`config.mk`:
```
export PLATFORM = asap7
export DESIGN_NAME = neuron_activation_writer
export DESIGN_NICKNAME = d
export VERILOG_FILES = /design/src/rtl/nn_pkg.sv /design/src/rtl/nn_relu_sat.sv /design/src/rtl/neuron_activation_writer.sv
export SDC_FILE = /design/constraint.sdc
export NUM_CORES = 1
export LEC_CHECK = 0
export ABC_AREA = 1
export BUFFER_PORTS_ARGS = -buffer_cell BUFx4_ASAP7_75t_R
export CORE_AREA = 1 1 10.5 10.7
export CORNER = BC
export CTS_BUF_LIST = BUFx4_ASAP7_75t_R BUFx8_ASAP7_75t_R
export DETAILED_ROUTE_END_ITERATION = 12
export DIE_AREA = 0 0 11.5 11.7
export PLACE_DENSITY = 0.62
export SYNTH_ARGS = -nofsm -noshare
export SYNTH_HDL_FRONTEND = slang
export SYNTH_SLANG_ARGS = --single-unit
```
`constraint.sdc`:
```
# times in ps, capacitances in fF
create_clock -name clk -period 345 [get_ports clk]
set_clock_uncertainty 10 [all_clocks]
set_input_delay 34.5 -clock clk [delete_from_list [all_inputs] [get_ports clk]]
set_output_delay 34.5 -clock clk [all_outputs]
set_load 2 [all_outputs]
```
`src/rtl/nn_pkg.sv`:
```
// Shared definitions for the neuron-layer datapath: default word width,
// activation ceiling, writer state encoding and packed-bus lane helpers.
package nn_pkg;

    // Default accumulator / bias / activation width (two's complement).
    localparam int DATA_W_DEFAULT = 8;

    // Largest activation value at the default width.
    localparam int ACT_MAX = 2 ** (DATA_W_DEFAULT - 1) - 1;

    // Writer sequencing states.
    typedef enum logic [1:0] {
        IDLE = 2'd0,
        EMIT = 2'd1,
        DONE = 2'd2
    } state_t;

    // Lowest bit index of lane 'lane' in a packed bus of 'width'-bit words.
    function automatic int lane_lo(input int lane, input int width);
        return lane * width;
    endfunction

    // Largest non-negative value representable in a 'width'-bit signed word.
    function automatic int act_max(input int width);
        return (2 ** (width - 1)) - 1;
    endfunction

endpackage

```
`src/rtl/nn_relu_sat.sv`:
```
// Bias add, ReLU and positive saturation for one neuron lane.
// Purely combinational so later layers can reuse it unchanged.
module nn_relu_sat
    import nn_pkg::*;
#(
    parameter int DATA_W = DATA_W_DEFAULT
) (
    input  logic [DATA_W-1:0] acc,
    input  logic [DATA_W-1:0] bias,
    output logic [DATA_W-1:0] act
);

    // Positive ceiling: sign bit clear, all magnitude bits set.
    localparam logic [DATA_W-1:0] SAT_MAX = {1'b0, {(DATA_W - 1){1'b1}}};

    // One extra bit so the sum of two sign-extended words cannot overflow.
    logic [DATA_W:0] sum;

    // Sign-extended add, then clamp into 0..SAT_MAX.
    always_comb begin
        // NOTE: every combinational output gets a default before any branch,
        // so no path leaves it unassigned and no latch is inferred.
        act = '0;
        sum = {acc[DATA_W-1], acc} + {bias[DATA_W-1], bias};
        if (sum[DATA_W]) begin
            // Negative sum: ReLU clamps to zero.
            act = '0;
        end else if (sum[DATA_W-1]) begin
            // Non-negative but beyond the signed word range.
            act = SAT_MAX;
        end else begin
            act = sum[DATA_W-1:0];
        end
    end

endmodule

```
`src/rtl/neuron_activation_writer.sv`:
```
// Captures all neuron accumulators on the upstream ack, streams one
// activation per cycle into the next layer's input memory, then pulses
// req_next. A single shared relu/saturate unit is time-multiplexed over
// the lanes by the lane counter.
module neuron_activation_writer
    import nn_pkg::*;
#(
    parameter int N_NEURONS = 2,
    parameter int DATA_W    = DATA_W_DEFAULT,
    parameter int ADDR_W    = 1
) (
    input  logic                          clk,
    input  logic                          rst,
    input  logic                          ack_in,
    input  logic [N_NEURONS*DATA_W-1:0]   acc_in,
    input  logic [N_NEURONS*DATA_W-1:0]   bias_in,
    output logic                          mem_trig_w,
    output logic [ADDR_W-1:0]             mem_abus_w,
    output logic [DATA_W-1:0]             mem_dbus_w,
    output logic                          req_next,
    output logic                          busy,
    output logic                          overrun
);

    localparam logic [ADDR_W-1:0] LAST_LANE = ADDR_W'(N_NEURONS - 1);

    state_t                        state;
    state_t                        state_nxt;
    logic [ADDR_W-1:0]             lane;
    logic [N_NEURONS*DATA_W-1:0]   acc_q;
    logic [N_NEURONS*DATA_W-1:0]   bias_q;
    logic [DATA_W-1:0]             sel_acc;
    logic [DATA_W-1:0]             sel_bias;
    logic [DATA_W-1:0]             lane_act;
    logic                          accept;

    // A new burst starts only from IDLE; acks seen elsewhere are overruns.
    assign accept = (state == IDLE) && ack_in;

    // State register with synchronous reset.
    always_ff @(posedge clk) begin
        // NOTE: sequential state uses non-blocking assignments so every flop
        // samples pre-edge values regardless of statement order.
        if (rst) begin
            state <= IDLE;
        end else begin
            state <= state_nxt;
        end
    end

    // Next-state logic: IDLE -> EMIT on ack, EMIT for N lanes, one DONE cycle.
    always_comb begin
        state_nxt = state;
        unique case (state)
            IDLE:    if (ack_in) state_nxt = EMIT;
            EMIT:    if (lane == LAST_LANE) state_nxt = DONE;
            DONE:    state_nxt = IDLE;
            default: state_nxt = IDLE;
        endcase
    end

    // Capture registers and lane counter.
    always_ff @(posedge clk) begin
        if (rst) begin
            // NOTE: the capture bank is a handful of flops, not a RAM, so it
            // is cleared on reset; a real memory array would be left unreset.
            acc_q  <= '0;
            bias_q <= '0;
            lane   <= '0;
        end else if (accept) begin
            acc_q  <= acc_in;
            bias_q <= bias_in;
            lane   <= '0;
        end else if ((state == EMIT) && (lane != LAST_LANE)) begin
            // Hold on the last lane so the address never wraps mid-burst.
            lane <= lane + 1'b1;
        end
    end

    // Sticky overrun: any ack while a burst is in flight; only reset clears it.
    always_ff @(posedge clk) begin
        if (rst) begin
            overrun <= 1'b0;
        end else if (ack_in && (state != IDLE)) begin
            overrun <= 1'b1;
        end
    end

    // Lane mux feeding the shared activation unit.
    always_comb begin
        sel_acc  = '0;
        sel_bias = '0;
        for (int i = 0; i < N_NEURONS; i++) begin
            if (lane == ADDR_W'(i)) begin
                sel_acc  = acc_q[lane_lo(i, DATA_W) +: DATA_W];
                sel_bias = bias_q[lane_lo(i, DATA_W) +: DATA_W];
            end
        end
    end

    nn_relu_sat #(
        .DATA_W (DATA_W)
    ) u_relu_sat (
        .acc  (sel_acc),
        .bias (sel_bias),
        .act  (lane_act)
    );

    // Write port and handshake outputs decoded from registered state only,
    // so address and data are stable for the whole strobe cycle.
    always_comb begin
        mem_trig_w = (state == EMIT);
        mem_abus_w = '0;
        mem_dbus_w = '0;
        if (state == EMIT) begin
            mem_abus_w = lane;
            mem_dbus_w = lane_act;
        end
        req_next = (state == DONE);
        busy     = (state != IDLE);
    end

endmodule

```
* Yosys cells after proc, flatten, opt, wreduce, memory -nomap -nowiden
Cells that the tools add are included.
** Word-level totals
- Output and inout bits :: 13
- Input port bits :: 35
- Word-level logic and storage cells :: 28
- Flip-flop bits (word level) :: 36
** Operators by class
- Add/sub/neg operators :: 2
- Reduce and logical (&&, ||, !) cells :: 7
- Multiplexer cells :: 9
- Eq/ne operators :: 4
- Bitwise logic cells :: 1
** Operators with widths (number)
- 8-bit 2-to-1 mux :: 4
- 8-bit by 8-bit adder with 9-bit output :: 1
- 7-bit 2-to-1 mux :: 1
- 2-bit 2-to-1 mux :: 2
- 2-bit one-hot mux with 2 select lines :: 1
- 1-bit logical AND :: 3
- 2-bit by 1-bit equality test with 1-bit output, second input constant :: 1
- 2-bit equality test, second input constant :: 1
- 2-bit logical NOT :: 1
- 2-bit by 1-bit != test with 1-bit output, second input constant :: 1
- 2-bit != test, second input constant :: 1
- 2-bit AND reduction :: 1
- 2-bit nonzero test :: 1
- 2-bit OR reduction :: 1
- 1-bit adder, second input constant :: 1
- 1-bit 2-to-1 mux :: 1
- 1-bit inverter :: 1

* Depth between registers and ports, before layout
Gate-level depths: netlist of the first run.
- Depth in word-level cells :: 5
- Mapped depth :: 16
- Gate-level depth less buffers :: 15

* Cells and area by module
From an unflattened synthesis of the first run, not the netlist that was laid out.
** Unflattened totals
- Cell total of the unflattened synthesis :: 296
- Area, all modules :: 35.969 µm²
** Modules (own cells, without submodules)
- neuron_activation_writer :: area an instance 28.606 µm², cells each 223, times used 1, sequential area each 10.498 µm²
- nn_relu_sat :: area an instance 7.363 µm², cells each 73, times used 1, sequential area each 0.000 µm²

* Least setup slack after synthesis of the first run
OpenSTA, ideal clock, no wires.
- Path type :: register -> output
- Start :: reg lane
- End :: out mem_dbus_w[6]
- Path slack :: 36.1 ps
- Stages on the path, launching flop included :: 14
- Data arrival time :: 264.4 ps
- Data required time :: 300.5 ps
- Path buffers :: 2
- Cell sequence :: DFFHQNx1 > BUFx6f > BUFx12f > NAND2x1 > OAI21x1 > XOR2x2 > NOR2x1 > AOI21x1 > NOR2x1 > OA21x2 > FAx1 > INVx1 > AOI21x1 > AOI21x1
** On the way
- Cells in the longest elaborated chain, start to end :: 5
- Elaborated cells on any way between the ends :: 6
- Classes of those cells :: 1 x add/sub; 5 x mux
** RTL lines
- start, declared :: RTL line neuron_activation_writer.sv:29 : logic [ADDR_W-1:0] lane;
- start signal, assigned :: RTL line neuron_activation_writer.sv:76 : lane <= lane + 1'b1;
- 8-bit 2-to-1 mux :: RTL line neuron_activation_writer.sv:94 : if (lane == ADDR_W'(i)) begin
- 8-bit by 8-bit adder with 9-bit output * :: RTL line nn_relu_sat.sv:24 : sum = {acc[DATA_W-1], acc} + {bias[DATA_W-1], bias};
- 7-bit 2-to-1 mux :: RTL line nn_relu_sat.sv:28 : end else if (sum[DATA_W-1]) begin
- 8-bit 2-to-1 mux * :: RTL line nn_relu_sat.sv:25 : if (sum[DATA_W]) begin
- 8-bit 2-to-1 mux * :: RTL line neuron_activation_writer.sv:115 : if (state == EMIT) begin
- end, declared :: RTL line neuron_activation_writer.sv:19 : output logic [DATA_W-1:0] mem_dbus_w,
Mark *: on every way between the ends. The rest lies on a longest branch, timed or not.

* Worst setup path after layout of the first run
Same ends and word-level chain as after synthesis.

==> results of run 1 <==
==> per-layer routing <==
metal  global-route usage  vias to the layer above  wire [um]
M3                0.09839                       84        244
M7                      0                        -          0
M4                0.02352                       27         44
M6                      0                        0          0
M5                0.02261                        0         28
M2                 0.1212                     1111        238
M1                      -                      908          -
==> cells in the mapped netlist, drive strengths merged <==
| cell | number |
|---|---|
| AOI21 | 26 |
| NAND2 | 40 |
| NOR2 | 11 |
| XNOR2 | 3 |
| FA | 2 |
| AND3 | 5 |
| MAJ | 1 |
| AO21 | 8 |
| OA21 | 51 |
| TIELO | 1 |
| DFFHQN | 36 |
| OAI21 | 8 |
| INV | 27 |
| OA211 | 1 |
| BUF | 15 |
| XOR2 | 5 |
| AND2 | 8 |
==> timing repair <==
item / 4_1_cts / 5_1_grt
setup endpoints to repair: 7 / 7
cloned: 1 / 0
hold endpoints to repair: 0 / 1
gates resized for setup: 22 / 1
pin swaps: 13 / 5
setup buffers: 10 / 5
hold buffers: 0 / 1
==> power breakdown <==
part	switching (mW)	internal [mW]	total (mW)	leakage, nW
registers	0.0109	0.175	0.186	5.84
logic	0.0867	0.0982	0.185	19.6
clock network	0.0513	0.0607	0.112	0.685
==> area by class of cell <==
| cell class | count | area, sq um | area share |
|---|---|---|---|
| sequential | 36 | 10.51 | 0.2669 |
| multi-input combinational | 169 | 17.64 | 0.4480 |
| tie | 1 | 0.04374 | 0.001111 |
| tap | 70 | 2.041 | 0.05183 |
| clock buffer | 7 | 0.8602 | 0.02184 |
| timing repair buffer | 66 | 7.013 | 0.1781 |
| inverter | 27 | 1.268 | 0.03221 |
==> state kept, by name, summed over array words and instances, names as in the netlist <==
| name | flops |
|---|---|
| bias_q | 16 |
| state | 2 |
| lane | 1 |
| acc_q | 16 |
| overrun | 1 |
==> logic make-up (layout without fill, tap and decap cells) <==
family                     after synthesis  after routing
AOI/OAI and AO/OA                       94             94
and+or+nand+nor                         64             64
buffers and inverters                   42            100
DFF                                     36             36
xor gates and xnor gates                 8              8
adders and majority gates                3              3
other                                    1              1
==> final timing paths <==
check | from | end | slack [ps] | cells past startpoint
worst min-delay path | bias_in[1] | bias_q[1] | 2 | 2
worst max register to register | state[1] | bias_q[4] | 94 | 5
worst max-delay path | lane | mem_dbus_w[6] | -27 | 15
worst min register to register | acc_q[7] | acc_q[7] | 38 | 2
==> through the flow <==
stage | instance area [sq um] | hold WS [ps]
floorplan | 30.79 | 30.07
global placement | 36.55 | 37.97
detailed placement | 36.55 | 37.99
CTS | 38.83 | 1.801
global route | 39.38 | 0.2046
finish | 39.38 | 1.855
==> results.sh, run 1 <==
export IMPL_worstPathCellList="BUFx6f > NAND2x1 > NAND2x1 > NOR2x1 > INVx2 > NAND2x2 > NOR2x1 > AOI21x1 > NOR2x1 > OA21x2 > FAx1 > INVx1 > AOI21x1 > AOI21x1 > BUFx4f"
export IMPL_layout_common_cells="OA21x2, BUFx4, NAND2x1, DFFHQNx1, AOI21x1"
export IMPL_cp_buffers_inverters=4
export IMPL_cp_required_ps=301
export IMPL_final_common_cell="OA21x2"
export IMPL_max_stage_delay_ps=57
export IMPL_cap_violations=0
export IMPL_worst_slew_pin_slew_ps=85.01
export IMPL_ys_seq_area_frac=0.3409
export IMPL_syn_to_final_growth_pct=27.89
export IMPL_dieWidth_um=11.50
export IMPL_criticalPathCategory="reg -> out"
export IMPL_drtIter0Drc=11
export IMPL_status="finished with violations"
export IMPL_num_rows=35
export IMPL_worst_path_max_fanout=8
export IMPL_setup_viol=7
export IMPL_cpLargestDelayFamily="buffers and inverters"
export IMPL_cts_tree="done"
export IMPL_synth_seq_cells=36
export IMPL_fmax_ghz=2.686
export IMPL_grt_remaining_overflow=0
export IMPL_syn_nets=285
export IMPL_place_gp_congestion=0.5806
export IMPL_power_leakage_nw=26.09
export IMPL_ys_types=23
export IMPL_cts_buffers=5
export IMPL_fin_util=0.4410
export IMPL_yosys_area_top_type="DFFHQNx1"
export IMPL_drc=0
export IMPL_ys_warn_count=1
export IMPL_fill_cells=490
export IMPL_nets=343
export IMPL_grt_max_degree=45
export IMPL_track_usage=0.05392
export IMPL_grt_pass1_wl_um=935
export IMPL_p_per_area_nw_per_um2=12260
export IMPL_hold_class="in -> reg"
export IMPL_violations="setup timing"
export IMPL_dr_pass1_iters=3
export IMPL_maxSlewViolCount=0
export IMPL_cts_root_buffer_cell="BUFx4"
export IMPL_start_util=0.3448
export IMPL_synth_area_top_cells="DFFHQNx1, OA21x2, NAND2x1"
export IMPL_yosys_area_share_simple=0.1856
export IMPL_relSlewSlack=0.7343
export IMPL_finalCritPeriodShare=1.079
export IMPL_rsz0062_at_grt="true"
export IMPL_synth_top_area_frac=0.3409
export IMPL_antenna_cells=0
export IMPL_netlist_instances=248
export IMPL_core_area_sq_um=89.30
export IMPL_vias_per_cell=5.665
export IMPL_finalWirelength_um=556
export IMPL_final_cells=376
export IMPL_slowest_stage="DFFHQNx2"
export IMPL_wl_per_cell_um=1.479
export IMPL_port_buffers=46
export IMPL_p_total_uw=483.0
export IMPL_drive_above_1_share=0.4869
export IMPL_synth_comb_area_leader="compound AO/OA/AOI/OAI gates"
export IMPL_io_pins=48
export IMPL_clkSinkCount=36
export IMPL_crit_arrival_ps=328
export IMPL_avgSynthCellArea_sq_um=0.1242
export IMPL_cts_clk_slew_worst_paths_ps=16
export IMPL_dp_cells=354
export IMPL_synth_xor_area_frac=0.04261
export IMPL_h_tree_depth=2
export IMPL_dpl_hpwl_um=443
export IMPL_die_h_um=11.70
export IMPL_syn_area_sq_um=30.79
export IMPL_clk_latency_ps=41
export IMPL_postRouteAntennaNets=0
export IMPL_preCtsSetupSlack_ps=2.976
export IMPL_worstSetupStartpointType="flop"
export IMPL_fin_ws_ps=-27.27
export IMPL_hold_viol_final=0
export IMPL_num_vias=2130
export IMPL_synth_compound_area_frac=0.3243
export IMPL_grt_pass1_vias=2030
export IMPL_ir_worst_vdd_uv=2488
export IMPL_die_area_sq_um=134.6
export IMPL_fin_tns_setup_ps=-165.9
export IMPL_fin_crit_ps=372.3
export IMPL_synth_adder_area_share=0.01752
export IMPL_cts_max_path_buffers=2
export IMPL_end_kind="primary output"
Note: power is estimated with default switching activity, not from simulation.
==> run 2: changes to the inputs <==
CTS_CLUSTER_SIZE = 10   (was not set)
PLACE_DENSITY = 0.66   (was 0.62)
==> results.sh, run 2 (same netlist as run 1, synthesis figures left out) <==
export IMPL_status="finished with violations"
export IMPL_violations="setup timing"
export IMPL_slowest_stage="DFFHQNx2"
export IMPL_cts_tree="done"
export IMPL_cts_max_path_buffers=2
export IMPL_grt_pass1_vias=2100
export IMPL_fin_crit_ps=372.5
export IMPL_place_gp_congestion=0.5632
export IMPL_cp_buffers_inverters=4
export IMPL_fill_cells=463
export IMPL_power_frac_clock=0.197
export IMPL_r2r_cells=5
export IMPL_fin_hold_ws_ps=1.973
export IMPL_cap_violations=0
export IMPL_cts_root_buffer_cell="BUFx4"
export IMPL_num_vias=2156
export IMPL_drc=0
export IMPL_antenna_cells=0
export IMPL_criticalPathCategory="reg -> out"
export IMPL_worstSetupStartpointType="flop"
export IMPL_p_per_area_nw_per_um2=11840
export IMPL_final_cells=378
export IMPL_reg2reg_slack_ps=105
export IMPL_multi_input_area_sq_um=17.96
export IMPL_drtIter0Drc=23
export IMPL_nets=345
export IMPL_setup_viol=7
export IMPL_seq_area_sq_um=10.51
export IMPL_drive_above_1_share=0.5000
export IMPL_worstReg2RegEnd="acc_q[4]"
export IMPL_cpLargestDelayFamily="buffers and inverters"
export IMPL_port_buffers=46
export IMPL_dp_cells=354
export IMPL_clk_latency_ps=40
export IMPL_worst_slew_pin_slew_ps=85.92
export IMPL_hold_class="in -> reg"
export IMPL_cts_buffers=5
export IMPL_relSlewSlack=0.7315
export IMPL_cts_clk_slew_worst_paths_ps=16
export IMPL_maxSlewViolCount=0
export IMPL_min_to="acc_q[13]"
export IMPL_hp_start="acc_in[13]"
export IMPL_layout_common_cells="OA21x2, BUFx4, DFFHQNx1, NAND2x1, AOI21x1"
export IMPL_finalWirelength_um=564
export IMPL_h_tree_depth=2
export IMPL_die_area_sq_um=134.6
export IMPL_r2r_start="state[1]"
export IMPL_finalCritPeriodShare=1.080
export IMPL_dpl_hpwl_um=443.1
export IMPL_placed_area_sq_um=36.61
export IMPL_grt_pass1_wl_um=929
export IMPL_vias_per_cell=5.704
export IMPL_fin_util=0.4456
export IMPL_grt_remaining_overflow=0
export IMPL_cp_common_cell="NAND2x1"
export IMPL_final_common_cell="OA21x2"
export IMPL_fmax_ghz=2.685
export IMPL_fin_tns_setup_ps=-169.0
export IMPL_num_rows=35
export IMPL_preCtsSetupSlack_ps=2.147
export IMPL_cp_required_ps=301
export IMPL_worst_path_max_fanout=8
export IMPL_io_pins=48
export IMPL_crit_arrival_ps=328
export IMPL_fin_ws_ps=-27.48
export IMPL_core_area_sq_um=89.30
export IMPL_track_usage=0.05323
export IMPL_holdBufCountCts=0
export IMPL_grt_max_degree=34
export IMPL_die_h_um=11.70
export IMPL_p_sw_uw=150.6
export IMPL_p_seq_frac=0.397
export IMPL_ir_worst_vdd_uv=2440
export IMPL_p_total_uw=471.0
export IMPL_max_stage_delay_ps=60
export IMPL_rsz0062_at_grt="true"
export IMPL_start_util=0.3448
export IMPL_power_leakage_nw=26.58
export IMPL_clkSinkCount=36
export IMPL_final_cell_area_sq_um=39.79
export IMPL_worstPathCellList="INVx4 > BUFx6f > NAND2x1 > NAND2x1 > NAND2x1 > NAND2x1 > OAI21x1 > AOI21x1 > NOR2x1 > OA21x2 > FAx1 > INVx1 > AOI21x1 > AOI21x1 > BUFx4f"
export IMPL_intPower_uw=320.3
export IMPL_power_frac_comb=0.406
export IMPL_reg_top3="acc_q: 16 flops, bias_q: 16 flops, state: 2 flops"
export IMPL_switching_share=0.3198
export IMPL_syn_to_final_growth_pct=29.21
export IMPL_wl_per_cell_um=1.492
export IMPL_end_kind="primary output"
export IMPL_dr_pass1_iters=4
export IMPL_whs_path_depth=2
export IMPL_postRouteAntennaNets=0
export IMPL_hold_viol_final=0
export IMPL_dieWidth_um=11.50
export IMPL_cp_depth=15
-- run 2: cell count changes in the layout (fill, tap and decap cells not counted), sizes merged --
cell | before | now
INV | 27 | 28
BUF | 73 | 74
-- run 2: power by group through the flow --
| stage | Combinational [mW] | Sequential, mW | Clock (mW) |
|---|---|---|---|
| finish | 0.191 | 0.187 | 0.0927 |
| CTS | 0.190 | 0.187 | 0.0940 |
| global placement | 0.169 | 0.191 | 0 |
| floorplan | 0.139 | 0.189 | 0 |
| global route | 0.200 | 0.188 | 0.0986 |
| detailed placement | 0.171 | 0.191 | 0 |
-- run 2: how the worst max path moves through the flow --
stage / from / to
detailed placement: lane / mem_dbus_w[6]
global route: lane / mem_dbus_w[6]
global placement: lane / mem_dbus_w[6]
finish: lane / mem_dbus_w[6]
floorplan: lane / mem_dbus_w[6]
CTS: lane / mem_dbus_w[6]
-- run 2: layout make-up --
cell class / count / share of cell area
Tap cell: 70 / 0.05130
Inverter: 27 / 0.03151
Sequential cell: 36 / 0.2642
Clock inverter: 1 / 0.001466
Tie cell: 1 / 0.001099
Clock buffer: 6 / 0.01539
Multi-Input combinational cell: 169 / 0.4514
Timing Repair Buffer: 68 / 0.1836
-- run 2: what timing repair did --
action	in CTS	in global routing
setup buffers	14	1
setup endpoints to repair	7	7
pin swaps	20	9
resized for setup	26	2
gates cloned	2	0
-- run 2: routing by layer --
metal | vias to the layer above | routed length [um] | global-route usage
M1 | 912 | - | -
M2 | 1127 | 227 | 0.1147
M3 | 91 | 265 | 0.1039
M4 | 26 | 42 | 0.02146
M5 | 0 | 28 | 0.02075
M6 | 0 | 0 | 0
M7 | - | 0 | 0
==> run 3: changes to the inputs <==
SKIP_CTS_REPAIR_TIMING = 1   (was not set)
==> results.sh, run 3 (same netlist as run 1, synthesis figures left out) <==
export IMPL_maxSlewViolCount=0
export IMPL_fin_util=0.4359
export IMPL_drc=0
export IMPL_cp_common_cell="NOR2x1"
export IMPL_syn_to_final_growth_pct=26.42
export IMPL_grt_pass1_wl_um=874
export IMPL_fin_crit_ps=381.2
export IMPL_place_gp_congestion=0.5632
export IMPL_use_m3=0.09425
export IMPL_start_util=0.3448
export IMPL_routedLengthm2_um=226
export IMPL_r2r_start="state[1]"
export IMPL_rsz0062_at_grt="true"
export IMPL_reg2reg_slack_ps=104
export IMPL_min_to="acc_q[13]"
export IMPL_port_buffers=46
export IMPL_cp_required_ps=301
export IMPL_hp_start="acc_in[13]"
export IMPL_worstPathCellList="BUFx12f > NAND2x1 > NAND2x1 > NOR2x1 > INVx2 > NAND2x2 > NOR2x1 > AOI21x1 > NOR2x1 > OA21x2 > FAx1 > INVx1 > OA21x2 > BUFx4"
export IMPL_cts_buffers=5
export IMPL_fin_ws_ps=-36.23
export IMPL_worst_slew_pin_slew_ps=85.93
export IMPL_slowest_stage="DFFHQNx2"
export IMPL_p_per_area_nw_per_um2=11880
export IMPL_num_rows=35
export IMPL_drive_above_1_share=0.4852
export IMPL_intPower_uw=314.4
export IMPL_placed_area_sq_um=36.61
export IMPL_hold_viol_final=0
export IMPL_finalWirelength_um=563
export IMPL_clk_latency_ps=41
export IMPL_final_cell_area_sq_um=38.93
export IMPL_p_total_uw=462.6
export IMPL_h_tree_depth=2
export IMPL_wl_per_cell_um=1.501
export IMPL_track_usage=0.05005
export IMPL_dp_cells=354
export IMPL_worst_path_max_fanout=6
export IMPL_reg_top3="acc_q: 16 flops, bias_q: 16 flops, state: 2 flops"
export IMPL_ir_worst_vdd_uv=2393
export IMPL_antenna_cells=0
export IMPL_grtUsagem4=0.02058
export IMPL_dpl_hpwl_um=443.1
export IMPL_end_kind="primary output"
export IMPL_postRouteAntennaNets=0
export IMPL_m3WireLength_um=260
export IMPL_cts_root_buffer_cell="BUFx4"
export IMPL_clkSinkCount=36
export IMPL_die_area_sq_um=134.6
export IMPL_p_sw_uw=148.2
export IMPL_m2_usage=0.1104
export IMPL_preCtsSetupSlack_ps=2.147
export IMPL_route_m4_wl_um=46
export IMPL_cts_max_path_buffers=2
export IMPL_p_seq_frac=0.404
export IMPL_dieWidth_um=11.50
export IMPL_power_leakage_nw=25.49
export IMPL_die_h_um=11.70
export IMPL_grt_max_degree=34
export IMPL_hold_class="in -> reg"
export IMPL_cap_violations=0
export IMPL_cts_clk_slew_worst_paths_ps=16
export IMPL_setup_viol=7
export IMPL_finalCritPeriodShare=1.105
export IMPL_final_common_cell="BUFx4"
export IMPL_vias_per_cell=5.669
export IMPL_grt_pass1_vias=2006
export IMPL_fmax_ghz=2.623
export IMPL_fill_cells=469
export IMPL_r2r_cells=5
export IMPL_io_pins=48
export IMPL_crit_arrival_ps=337
export IMPL_worstReg2RegEnd="acc_q[1]"
export IMPL_drtIter0Drc=24
export IMPL_core_area_sq_um=89.30
export IMPL_dr_pass1_iters=2
export IMPL_final_cells=375
export IMPL_violations="setup timing"
export IMPL_nets=342
export IMPL_status="finished with violations"
export IMPL_cts_tree="done"
export IMPL_max_stage_delay_ps=61
export IMPL_num_vias=2126
export IMPL_power_frac_comb=0.396
export IMPL_relSlewSlack=0.7315
export IMPL_grt_remaining_overflow=0
export IMPL_top_usage_layer="M2"
export IMPL_power_frac_clock=0.200
export IMPL_worstSetupStartpointType="flop"
export IMPL_layout_common_cells="BUFx4, OA21x2, NAND2x1, DFFHQNx1, AOI21x1"
export IMPL_whs_path_depth=2
export IMPL_criticalPathCategory="reg -> out"
export IMPL_switching_share=0.3203
==> run 3: worst max-delay path: cells and delay by family, from the launching register on <==
family / cells / cell delay [ps]
adder cells (fa/ha/maj): 1 / 38
AO/OA/AOI/OAI: 3 / 53
buffers and inverters: 4 / 76
flip-flops: 1 / 61
AND/OR/NAND/NOR: 6 / 65
==> run 3: layout make-up <==
type | count | area, sq um | share of cell area
Clock inverter | 1 | 0.05832 | 0.001498
Tap cell | 70 | 2.041 | 0.05243
Timing Repair Buffer | 64 | 6.648 | 0.1708
Timing Repair inverter | 1 | 0.05832 | 0.001498
Multi-Input combinational cell | 169 | 17.69 | 0.4543
Inverter | 27 | 1.268 | 0.03258
Tie cell | 1 | 0.04374 | 0.001124
Clock buffer | 6 | 0.6124 | 0.01573
Sequential cell | 36 | 10.51 | 0.2700
==> run 3: power by group through the flow <==
| stage | logic [mW] | registers, mW | clock network (mW) |
|---|---|---|---|
| global placement | 0.169 | 0.191 | 0 |
| detailed placement | 0.171 | 0.191 | 0 |
| floorplan | 0.139 | 0.189 | 0 |
| finish | 0.183 | 0.187 | 0.0927 |
| CTS | 0.171 | 0.186 | 0.0940 |
| global route | 0.191 | 0.187 | 0.0986 |
==> run 3: routing by layer <==
layer  share of wire  vias to the layer above
M7                 0                        -
M6                 0                        0
M5             0.052                        0
M4             0.082                       28
M3              0.46                       91
M2              0.40                     1099
M1                 -                      908
==> run 3: worst max-delay path by stage <==
stage	from	to	slack, ps	cells past startpoint
6_report	lane	mem_dbus_w[0]	-36	14
5_1_grt	lane	mem_dbus_w[1]	-49	14
4_1_cts	lane	mem_dbus_w[6]	-43	15
3_5_place_dp	lane	mem_dbus_w[6]	2	15
3_3_place_gp	lane	mem_dbus_w[6]	8	13
2_1_floorplan	lane	mem_dbus_w[6]	36	13
==> run 3: per-stage QoR <==
| stage | hold WS [ps] | setup TNS [ps] |
|---|---|---|
| final | 1.931 | -232.3 |
| after global routing | 0.3452 | -317.8 |
| after CTS | 1.950 | -279.3 |
| after detailed placement | 37.37 | 0 |
| after global placement | 37.80 | 0 |
| after floorplan | 30.07 | 0 |
